`src/rtl/flash_cmd_sequencer.sv`:
```
// flash_cmd_sequencer
// Follows the CPU's JEDEC unlock/command sequences to the PRG flash. Decides per
// cycle whether a CPU write may reach flash /WE. Tracks program/erase completion
// by DQ6 toggle polling, with a timeout.
// Optional build macro: FLASH_CMD_FILTER_EN. When it is defined, only writes
// that are the expected next step of a command sequence are passed to the flash.
//
// state | meaning
// IDLE  | no sequence in progress
// U1    | first unlock cycle seen (AA@A1)
// U2    | second unlock cycle seen (55@A2), waiting for the command byte
// PROG  | program command accepted, waiting for the data write
// E0    | erase setup (80) accepted, waiting for the second unlock AA
// EU1   | erase second unlock AA seen
// EU2   | erase second unlock 55 seen, waiting for 10 (chip) or 30 (sector)
// BUSY  | program/erase in flight, DQ6 toggle polling plus timeout
module flash_cmd_sequencer #(
  parameter logic [23:0] PROG_TIMEOUT  = 24'd1024,
  parameter logic [23:0] ERASE_TIMEOUT = 24'd16777215,
  parameter logic [11:0] UNLOCK_A1     = 12'hAAA,
  parameter logic [11:0] UNLOCK_A2     = 12'h555
) (
  input  logic        m2,
  input  logic        reset,
  input  logic        romsel,
  input  logic        cpu_rw_in,
  input  logic [14:0] cpu_addr_in,
  input  logic [7:0]  cpu_data_in,
  input  logic        prg_write_enabled,
  output logic        flash_we_allow,
  output logic        busy,
  output logic        op_done,
  output logic        error,
  output logic [3:0]  state
);

  typedef enum logic [3:0] {
    S_IDLE = 4'd0,
    S_U1   = 4'd1,
    S_U2   = 4'd2,
    S_PROG = 4'd3,
    S_E0   = 4'd4,
    S_EU1  = 4'd5,
    S_EU2  = 4'd6,
    S_BUSY = 4'd7
  } state_t;

  state_t      st;
  logic [23:0] counter;
  logic [23:0] limit_m1;
  logic        poll_valid;
  logic        dq6;
  logic        erase_op;
  logic        wr;
  logic        rd;
  logic        at_a1;
  logic        at_a2;
  logic        unused_addr_hi;

  assign wr             = ~romsel & ~cpu_rw_in;
  assign rd             = ~romsel & cpu_rw_in;
  assign at_a1          = (cpu_addr_in[11:0] == UNLOCK_A1);
  assign at_a2          = (cpu_addr_in[11:0] == UNLOCK_A2);
  assign unused_addr_hi = ^cpu_addr_in[14:12];
  assign limit_m1       = erase_op ? (ERASE_TIMEOUT - 24'd1) : (PROG_TIMEOUT - 24'd1);
  assign state          = st;
  assign busy           = (st == S_BUSY);

`ifdef FLASH_CMD_FILTER_EN
  logic step_ok;

  // Pass only the write that is the expected next step of the sequence in progress
  always_comb begin
    step_ok = 1'b0;
    case (st)
      S_IDLE:  step_ok = at_a1 && (cpu_data_in == 8'hAA);
      S_U1:    step_ok = at_a2 && (cpu_data_in == 8'h55);
      S_U2:    step_ok = at_a1 && ((cpu_data_in == 8'hA0) || (cpu_data_in == 8'h80));
      S_PROG:  step_ok = 1'b1;
      S_E0:    step_ok = at_a1 && (cpu_data_in == 8'hAA);
      S_EU1:   step_ok = at_a2 && (cpu_data_in == 8'h55);
      S_EU2:   step_ok = (at_a1 && (cpu_data_in == 8'h10)) || (cpu_data_in == 8'h30);
      default: step_ok = 1'b0;
    endcase
    // Reset (F0) is always allowed outside BUSY so software can recover the chip
    if ((st != S_BUSY) && (cpu_data_in == 8'hF0)) step_ok = 1'b1;
  end

  assign flash_we_allow = prg_write_enabled & step_ok & (st != S_BUSY);
`else
  assign flash_we_allow = prg_write_enabled & (st != S_BUSY);
`endif

  // Command-sequence FSM and completion tracking, all on the m2 falling edge
  always_ff @(negedge m2) begin
    if (reset) begin
      st         <= S_IDLE;
      op_done    <= 1'b0;
      error      <= 1'b0;
      counter    <= 24'd0;
      poll_valid <= 1'b0;
      dq6        <= 1'b0;
      erase_op   <= 1'b0;
    end else begin
      op_done <= 1'b0;
      case (st)
        S_IDLE: begin
          if (wr && prg_write_enabled && at_a1 && (cpu_data_in == 8'hAA)) begin
            st    <= S_U1;
            error <= 1'b0;
          end
        end
        S_BUSY: begin
          counter <= counter + 24'd1;
          // A completing poll wins over a timeout on the same cycle
          if (rd && poll_valid && (cpu_data_in[6] == dq6)) begin
            op_done <= 1'b1;
            st      <= S_IDLE;
          end else if (rd && poll_valid && cpu_data_in[5]) begin
            error <= 1'b1;
            st    <= S_IDLE;
          end else if (counter == limit_m1) begin
            error <= 1'b1;
            st    <= S_IDLE;
          end else if (rd) begin
            dq6        <= cpu_data_in[6];
            poll_valid <= 1'b1;
          end
        end
        default: begin
          if (!prg_write_enabled) begin
            st <= S_IDLE;
          end else if (wr && (cpu_data_in == 8'hF0)) begin
            st <= S_IDLE;
          end else if (wr) begin
            st <= S_IDLE;
            case (st)
              S_U1: if (at_a2 && (cpu_data_in == 8'h55)) st <= S_U2;
              S_U2: begin
                if (at_a1 && (cpu_data_in == 8'hA0)) st <= S_PROG;
                else if (at_a1 && (cpu_data_in == 8'h80)) st <= S_E0;
              end
              S_PROG: begin
                st         <= S_BUSY;
                erase_op   <= 1'b0;
                counter    <= 24'd0;
                poll_valid <= 1'b0;
              end
              S_E0:  if (at_a1 && (cpu_data_in == 8'hAA)) st <= S_EU1;
              S_EU1: if (at_a2 && (cpu_data_in == 8'h55)) st <= S_EU2;
              S_EU2: begin
                if ((at_a1 && (cpu_data_in == 8'h10)) || (cpu_data_in == 8'h30)) begin
                  st         <= S_BUSY;
                  erase_op   <= 1'b1;
                  counter    <= 24'd0;
                  poll_valid <= 1'b0;
                end
              end
              default: st <= S_IDLE;
            endcase
          end
        end
      endcase
    end
  end

endmodule

```
`config.mk`:
```
export PLATFORM = asap7
export DESIGN_NAME = flash_cmd_sequencer
export DESIGN_NICKNAME = d
export VERILOG_FILES = /design/src/rtl/flash_cmd_sequencer.sv
export SDC_FILE = /design/constraint.sdc
export NUM_CORES = 1
export LEC_CHECK = 0
export BUFFER_PORTS_ARGS = -buffer_cell BUFx2_ASAP7_75t_R
export CORE_MARGIN = 1
export CORE_UTILIZATION = 57
export CORNER = BC
export DETAILED_ROUTE_END_ITERATION = 8
export GPL_TIMING_DRIVEN = 0
export PLACE_DENSITY = 0.81
export SLEW_MARGIN = 25
export SYNTH_ARGS = -nofsm -noshare
export SYNTH_HDL_FRONTEND = slang
export SYNTH_SLANG_ARGS = --single-unit
```
`constraint.sdc`:
```
# times in ps, capacitances in fF
create_clock -name m2 -period 309 [get_ports m2]
set_input_delay 15.45 -clock m2 [delete_from_list [all_inputs] [get_ports m2]]
set_output_delay 15.45 -clock m2 [all_outputs]
set_load 10 [all_outputs]
```
**Word-level counts from Yosys, hierarchy flattened**

Index checks and enable logic that the tools add are counted.
Widths: inputs -> output; s select.

- Bitwise gates (word level): 12
- Reductions and logical operators: 27
- Muxes and demuxes: 40
- Eq/ne operators: 30
- $add $sub $neg: 1

Operator list:

| kind | number |
|---|---|
| $mux 24 | 5 |
| $pmux 24 s2 | 2 |
| $eq 8x8->1 const B | 4 |
| $mux 4 | 7 |
| $add 24x1->24 const B | 1 |
| $eq 24x24->1 | 1 |
| $pmux 4 s6 | 1 |
| $eq 4x3->1 const B | 4 |
| $mux 3 | 5 |
| $mux 1 | 14 |
| $eq 12x11->1 const B | 1 |
| $eq 12x12->1 const B | 1 |
| $logic_and 1x1->1 | 12 |
| $ne 2x2->1 const B | 6 |
| $reduce_and 6->1 | 2 |
| $reduce_and 10->1 | 1 |
| $not 1->1 | 9 |
| $eq 4x2->1 const B | 2 |
| $eq 8x5->1 const B | 1 |
| $eq 8x6->1 const B | 1 |
| $eq 8x7->1 const B | 1 |
| $pmux 1 s2 | 4 |
| $pmux 4 s2 | 1 |
| $reduce_bool 2->1 | 4 |
| 17 further kinds | 20 |

- Bits in registers: 33
- Output and inout port bits: 8
- Logic and storage cells: 117

**Logic depth before layout (Yosys ltp)**

Gate-level depths: netlist (run 1).

- Word-level depth: 9
- Depth in mapped cells: 9

==> results of run 1 <==
==> repair_timing <==
| action | 4_1_cts | 5_1_grt |
|---|---|---|
| setup buffers | 12 | 12 |
| cloned | 1 | 0 |
| endpoints found under the hold margin | 0 | 0 |
| endpoints found under the setup margin | 15 | 16 |
| resized for setup | 50 | 11 |
| pin swaps | 13 | 18 |
==> power groups by stage <==
stage | Sequential [mW] | Combinational (mW) | Clock [mW]
2_1_floorplan | 0.159 | 0.0144 | 0
3_3_place_gp | 0.159 | 0.0261 | 0
3_5_place_dp | 0.159 | 0.0261 | 0
4_1_cts | 0.153 | 0.0338 | 0.149
5_1_grt | 0.154 | 0.0372 | 0.154
6_report | 0.154 | 0.0361 | 0.148
==> registers in the layout, summed over array words and instances, names as in the netlist <==
name,cells
counter,24
op_done,1
error,1
state,3
dq6,1
poll_valid,1
erase_op,1
==> worst paths after layout <==
check        slack (ps)                       end               startpoint  depth (start not counted)
max                 -20            flash_we_allow    state[0]$_SDFFE_NP0P_                          4
min                  47   poll_valid$_SDFFE_NP0P_  poll_valid$_SDFFE_NP0P_                          2
max reg2reg          47  counter[13]$_SDFFE_NP0P_    state[0]$_SDFFE_NP0P_                         10
min reg2reg          47   poll_valid$_SDFFE_NP0P_  poll_valid$_SDFFE_NP0P_                          2
==> per-layer routing <==
layer | vias up | routed length, um | part of all wire (%)
M1 | 970 | - | -
M2 | 1267 | 212 | 36
M3 | 171 | 292 | 49
M4 | 26 | 64 | 11
M5 | 0 | 24 | 4.0
M6 | 0 | 0 | 0
M7 | - | 0 | 0
==> stage by stage <==
step                      hold WS, ps  cells
after floorplan                  48.9    236
after global placement           50.3    318
after detailed placement         50.6    318
after CTS                        47.6    339
after global routing             49.3    350
final                            47.0    350
==> worst max-delay path, delay by kind of cell (launching register included) <==
family        cells  cell delay, ps
buf+inv           2              26
flops             1              49
simple gates      2              43
==> logic make-up (layout without fill, tap and decap cells) <==
logic type / after synthesis / in the layout / synth area share, %
AND/OR/NAND/NOR: 130 / 130 / 42.9
AO/OA/AOI/OAI: 36 / 36 / 15.5
flip-flops: 32 / 32 / 32.2
buffers and inverters: 30 / 92 / 5.38
XOR/XNOR: 7 / 7 / 3.87
other: 1 / 1 / 0.151
==> final cells by class <==
class	count	area, sq um	area share [%]
plain buffers	6	0.816	2.14
clock buffers	7	1.04	2.71
clock inverters	1	0.0729	0.191
inverters	23	1.15	3.01
multi-input cells	173	18.4	48.1
flip-flops and latches	32	9.35	24.5
well taps	52	1.52	3.97
tie cells	1	0.0437	0.114
repair buffers	55	5.83	15.3
==> cell usage after synthesis (all sizes together) <==
cell type	number	area share [%]
BUF	7	1.9
AOI211	1	0.60
NAND3	3	1.7
OA21	3	1.1
AND4	7	2.5
OAI21	13	5.2
AO221	1	0.50
AND5	1	0.40
AO22	1	0.45
DFFLQN	32	32
AND3	22	6.6
TIELO	1	0.15
OR2	13	4.2
INV	23	3.5
OA33	1	0.50
XOR2	7	3.9
AND2	8	2.6
NAND2	22	6.6
OR3	26	8.0
NOR2	5	1.5
OA22	2	1.0
NOR3	1	0.55
AO32	1	0.40
AO21	2	0.60
OA211	6	2.4
OA31	2	1.5
OR4	17	6.1
OR5	5	2.0
AOI21	3	1.2
==> metrics.txt, run 1 <==
final design utilization 77.0%; Die Wd 9.13 um; TritonCTS Sinks 32; Ys Warns 1; Layout Skew 3.09 ps; most frequent cells in the layout DFFLQNx1, BUFx2, BUFx3, OR3x1, NAND2x1; Pwr Total 0.338 mW; Leak 28.1 nW; die area 83.4 sq um; Setup-failing EPs final 5; initial DRC count 25; syn avg cell area 0.123 sq um; initial core utilization 58.4%; syn nets 264; RSZ-0062 raised after global routing true; most common cell after layout, fill and taps aside DFFLQNx1; Post-Syn Instances 236; TritonCTS Buffers 5; Distinct cells, synth 36; Area after DPL 33.0 sq um; Vias 2434; Hold Path Class reg -> reg; DRC 0; vias in the first global route 2258; failing checks negative setup slack; # diodes 0; row count 26; final setup TNS -47.4 ps; Worst setup SP type register; GR peak layer M2; area of the core 49.7 sq um; mapped cell area 29.0 sq um; Place WS -51.1 ps; max_cap viols 0; first-pass GRT wire length 958 um; CP cell instances OR3x2 -> NAND2x1 -> INVx1 -> BUFx6f; WP data required 294 ps; Worst path slowest cell DFFLQNx2; crit path max fanout 3; layout cell share with drive strength beyond 1 43.3%; GR Overflow Total 0; P_sw 0.0772 mW; #FFs+latches synth 32; wire length per cell 1.69 um; FILL cells 236; Sw Share 22.8%; RD Place Congestion 0.530; first drt pass iteration count 3; final wirelength 593 um; M4 usage 2.49%; worst slew pin tran 38.3 ps; final setup margin -20.1 ps; Crit path largest cell delay 49 ps; hold buffer count at cts 0; I/O Buffers 30; CP Capture Type output port; final hold violation count 0; M2 Use GR 18.6%; DP Wirelength 419 um; Die Ht 9.13 um; Internal 0.261 mW; GRT Resource Usage Total 8.62%; outcome finished with violations; largest net degree at the start of global routing 12; clock power share 43.9%; sequential element share of the synthesized area 32.2%; Max VDD drop 3.70 mV; share of power burned in registers 45.4%; Final nets 325; clk buf depth 2; vias per cell 6.95; power per cell area 8840 nW/um^2; # IOs 36; combinational power share 10.7%; TritonCTS clock tree built; Worst-path clk slew 22 ps; CTS Root Cell BUFx2; synthesis-to-finish area growth 31.8%; M3 Use GR 17.2%; Setup CP Type reg -> out; Critical Path AT 314 ps; Slew HR 88.0%; Final ANT Viol Nets 0; H-tree Lvls 2; Max Slew Vio Count 0; post-route cell area 38.2 sq um; worst-skew pair later-pin latency 39 ps
Power figures use the tool's default switching activity.
==> run 2, diff against run 1 <==
- SKIP_LAST_GASP: not set -> 1
- clock period: 309 -> 336 ps (I/O delays scaled with it)
==> metrics.txt, run 2 (synthesis gave the netlist of run 1 again) <==
RSZ-0062 raised after global routing true; final setup TNS -10.5 ps; clk buf depth 2; first drt pass iteration count 3; CP Capture Type output port; vias per cell 6.88; WP data required 319 ps; Max Slew Vio Count 0; Setup CP Type reg -> out; Worst-path clk slew 22 ps; Die Ht 9.13 um; initial DRC count 26; CTS Root Cell BUFx2; vias in the first global route 2137; GR Overflow Total 0; GRT Resource Usage Total 8.15%; Slew HR 88.5%; largest net degree at the start of global routing 13; power per cell area 9190 nW/um^2; final setup margin -7.00 ps; Setup-failing EPs final 3; # IOs 36; Worst setup SP type register; failing checks negative setup slack; DRT M2 WL 219 um; die area 83.4 sq um; outcome finished with violations; Reg with most FFs counter; Die Wd 9.13 um; final hold violation count 0; TritonCTS clock tree built; wire length on M4 46 um; crit path max fanout 4; DP Wirelength 408 um; Critical Path AT 326 ps; Pwr Total 0.327 mW; row count 26; max_cap viols 0; synthesis-to-finish area growth 22.8%; Leak 24.6 nW; I/O Buffers 30; Final ANT Viol Nets 0; hold buffer count at cts 0; max FFs per register 24; reg-to-reg slack, setup 84 ps; Hold Path Class reg -> reg; wire length per cell 1.62 um; Max VDD drop 2.16 mV; Place WS -38.4 ps; DRC 0; first-pass GRT wire length 903 um; TritonCTS Buffers 5; Final nets 311; most common cell after layout, fill and taps aside BUFx2; H-tree Lvls 2; layout cell share with drive strength beyond 1 38.7%; final wirelength 545 um; RD Place Congestion 0.544; Vias 2311; TritonCTS Sinks 32; # diodes 0; routed length on M3 258 um; initial core utilization 58.4%; worst slew pin tran 36.9 ps; area of the core 49.7 sq um; most frequent cells in the layout BUFx2, DFFLQNx1, NAND2x1, OR3x1; Layout Skew 3.75 ps; worst-skew pair later-pin latency 40 ps
run 2: cell types whose count changed in the layout (fill, tap and decap cells not counted), sizes merged:
| cell | delta |
|---|---|
| BUF | -14 |
run 2: routing by layer:
| layer | vias up | share of wire, % | GRT usage (%) |
|---|---|---|---|
| M2 | 1218 | 40 | 18.4 |
| M7 | - | 0 | 0 |
| M1 | 942 | - | - |
| M4 | 21 | 8.4 | 2.49 |
| M5 | 0 | 3.9 | 3.55 |
| M6 | 0 | 0 | 0 |
| M3 | 130 | 47 | 15.3 |
run 2: final cells by class:
cell class              count  area, sq um
flip-flops and latches     32         9.35
repair buffers             41         3.38
tie cells                   1       0.0437
clock buffers               7         1.24
plain buffers               6        0.714
inverters                  23         1.05
well taps                  52         1.52
clock inverters             1        0.102
fillers                   287         14.1
multi-input cells         173         18.2
run 2: critical path, stage by stage (launching register included):
cell	delay, ps
DFFLQNx2	49
OR3x2	31
NAND2x1	13
INVx1	9
BUFx6f	17
run 2: report_power, final:
group / internal (mW) / leakage [nW] / switching [mW]
sequential: 0.141 / 5.33 / 0.000000168
combinational: 0.0108 / 18.1 / 0.0146
clock: 0.102 / 1.21 / 0.0589
total: 0.254 / 24.6 / 0.0735
run 2: repair_timing:
| item | CTS | global route |
|---|---|---|
| resized for setup | 8 | 7 |
| setup buffers | 6 | 5 |
| pin swaps | 2 | 3 |
| endpoints found under the setup margin | 3 | 5 |
| hold endpoints to repair | 0 | 0 |
| gates cloned | 0 | 0 |
run 2: path summary, 6_finish.rpt:
check                          start                       end  cells past startpoint
max            state[0]$_SDFFE_NP0P_            flash_we_allow                      4
min          poll_valid$_SDFFE_NP0P_   poll_valid$_SDFFE_NP0P_                      2
max reg2reg  counter[7]$_SDFFE_NP0P_  counter[23]$_SDFFE_NP0P_                      7
min reg2reg  poll_valid$_SDFFE_NP0P_   poll_valid$_SDFFE_NP0P_                      2
run 2: through the flow:
step	instances	utilization, %	hold WS (ps)	instance area [sq um]
5_1_grt	336	71.7	50.7	35.6
6_report	336	71.7	48.0	35.6
4_1_cts	332	70.5	48.1	35.0
3_5_place_dp	318	66.4	50.4	33.0
2_1_floorplan	236	-	48.9	29.3
3_3_place_gp	318	66.4	50.3	33.0
==> run 3, diff against run 2 <==
- CORE_UTILIZATION: 57 -> 59
- CTS_BUF_LIST: not set -> BUFx8_ASAP7_75t_R
- PLACE_DENSITY: 0.81 -> 0.84
==> metrics.txt, run 3 (synthesis gave the netlist of run 1 again) <==
CP bufs+invs 2; GR Overflow Total 0; area of the core 47.0 sq um; failing checks negative setup slack; final hold violation count 0; synthesis-to-finish area growth 21.6%; FILL cells 256; Setup CP Type reg -> out; die area 81.2 sq um; final setup margin -4.66 ps; Critical Path AT 324 ps; largest net degree at the start of global routing 12; WHS 51.0 ps; Worst path slowest cell DFFLQNx1; crit path max fanout 5; area used by multi-input combinational logic 18.3 sq um; Internal 0.225 mW; clock power share 43.4%; RSZ-0062 raised after global routing true; M2 Use GR 20.0%; hold buffer count at cts 0; TritonCTS clock tree built; worst slew pin tran 40.4 ps; Hold Path Class reg -> reg; Setup-failing EPs final 2; first-pass GRT wire length 900 um; CP cell instances OR3x2 -> NAND2x2 -> INVx2 -> BUFx6f; Worst-path clk slew 11 ps; share of power burned in registers 48.0%; CP Capture Type output port; DP Wirelength 419 um; Vias 2334; row count 25; RD Place Congestion 0.546; Crit path largest cell delay 45 ps; P_sw 0.0720 mW; initial core utilization 61.6%; Final ANT Viol Nets 0; Die Wd 9.01 um; I/O Buffers 30; Reg with most FFs counter; Final nets 310; most common cell after layout, fill and taps aside DFFLQNx1; power per cell area 8420 nW/um^2; Worst setup SP type register; H-tree Lvls 2; CTS Root Cell BUFx8; final wirelength 555 um; combinational power share 8.6%; Sw Share 24.3%; TritonCTS Buffers 5; # diodes 0; Max VDD drop 2.50 mV; Reg area 9.35 sq um; GRT Resource Usage Total 8.71%; Leak 24.2 nW; max FFs per register 24; # IOs 36; max_cap viols 0; M3 Use GR 16.8%; TritonCTS Sinks 32; vias per cell 7.01; most frequent cells in the layout DFFLQNx1, BUFx2, OR3x1, NAND2x1; M4 usage 3.33%; cell family contributing the most delay on the critical path simple AND/OR/NAND/NOR gates; clk buf depth 2; initial DRC count 33; Die Ht 9.01 um; outcome finished with violations; wire length per cell 1.67 um; worst-skew pair later-pin latency 37 ps; final setup TNS -7.37 ps; vias in the first global route 2143; layout cell share with drive strength beyond 1 38.9%; WP data required 319 ps; Layout Skew 1.80 ps; first drt pass iteration count 4; GR peak layer M2; DRC 0; Max Slew Vio Count 0; Slew HR 87.4%
==> run 3: cell types whose count changed in the layout (fill, tap and decap cells not counted) <==
cell,previous run,this run
BUFx2,34,30
BUFx24,2,0
BUFx3,12,11
BUFx4f,2,1
BUFx8,0,5
INVx3,0,2
INVx4,0,1
INVx5,1,0
NAND2x1,22,21
NAND2x2,0,1
==> run 3: repair_timing <==
item | CTS | global route
setup buffers | 7 | 2
endpoints found under the setup margin | 3 | 8
resized for setup | 12 | 5
cloned | 0 | 1
pin swaps | 3 | 4
==> run 3: per-stage QoR <==
stage	area (sq um)	std cells	utilization, %	total power, mW	setup WS, ps
5_1_grt	35.2	333	74.9	0.302	-6.68
6_report	35.2	333	74.9	0.297	-4.66
3_5_place_dp	32.9	316	70.0	0.170	-39.0
4_1_cts	34.9	331	74.3	0.297	-10.4
2_1_floorplan	29.3	236	-	0.160	-21.0
3_3_place_gp	32.9	316	70.0	0.170	-38.6
==> run 3: worst min-delay path, stage by stage, from the launching register on <==
cell and delay [ps]:
DFFLQNx1 36, INVx1 8, OA21x2 15
==> run 3: worst paths after layout <==
path / startpoint / to / slack, ps / depth (start not counted)
worst max-delay path: state[2]$_SDFFE_NP0P_ / flash_we_allow / -5 / 4
worst min-delay path: poll_valid$_SDFFE_NP0P_ / poll_valid$_SDFFE_NP0P_ / 51 / 2
worst max register to register: counter[7]$_SDFFE_NP0P_ / counter[23]$_SDFFE_NP0P_ / 85 / 7
worst min register to register: poll_valid$_SDFFE_NP0P_ / poll_valid$_SDFFE_NP0P_ / 51 / 2
==> run 3: power by group through the flow <==
stage                     logic [mW]  registers [mW]  clock network (mW)
after detailed placement      0.0240           0.146                   0
final                         0.0256           0.142               0.129
after global placement        0.0238           0.146                   0
after CTS                     0.0249           0.143               0.129
after global routing          0.0264           0.142               0.133
after floorplan               0.0132           0.146                   0
==> run 3: cell type report <==
cell class              count  share of cell area [%]
multi-input cells         173                    51.8
clock inverters             3                   0.621
clock buffers               5                    2.48
flip-flops and latches     32                    26.5
inverters                  23                    3.02
repair buffers             40                    9.23
plain buffers               6                    2.03
well taps                  50                    4.14
tie cells                   1                   0.124
==> run 3: per-layer routing <==
layer | routed length, um | vias up
M1 | - | 940
M2 | 214 | 1222
M3 | 262 | 150
M4 | 64 | 22
M5 | 14 | 0
M6 | 0 | 0
M7 | 0 | -
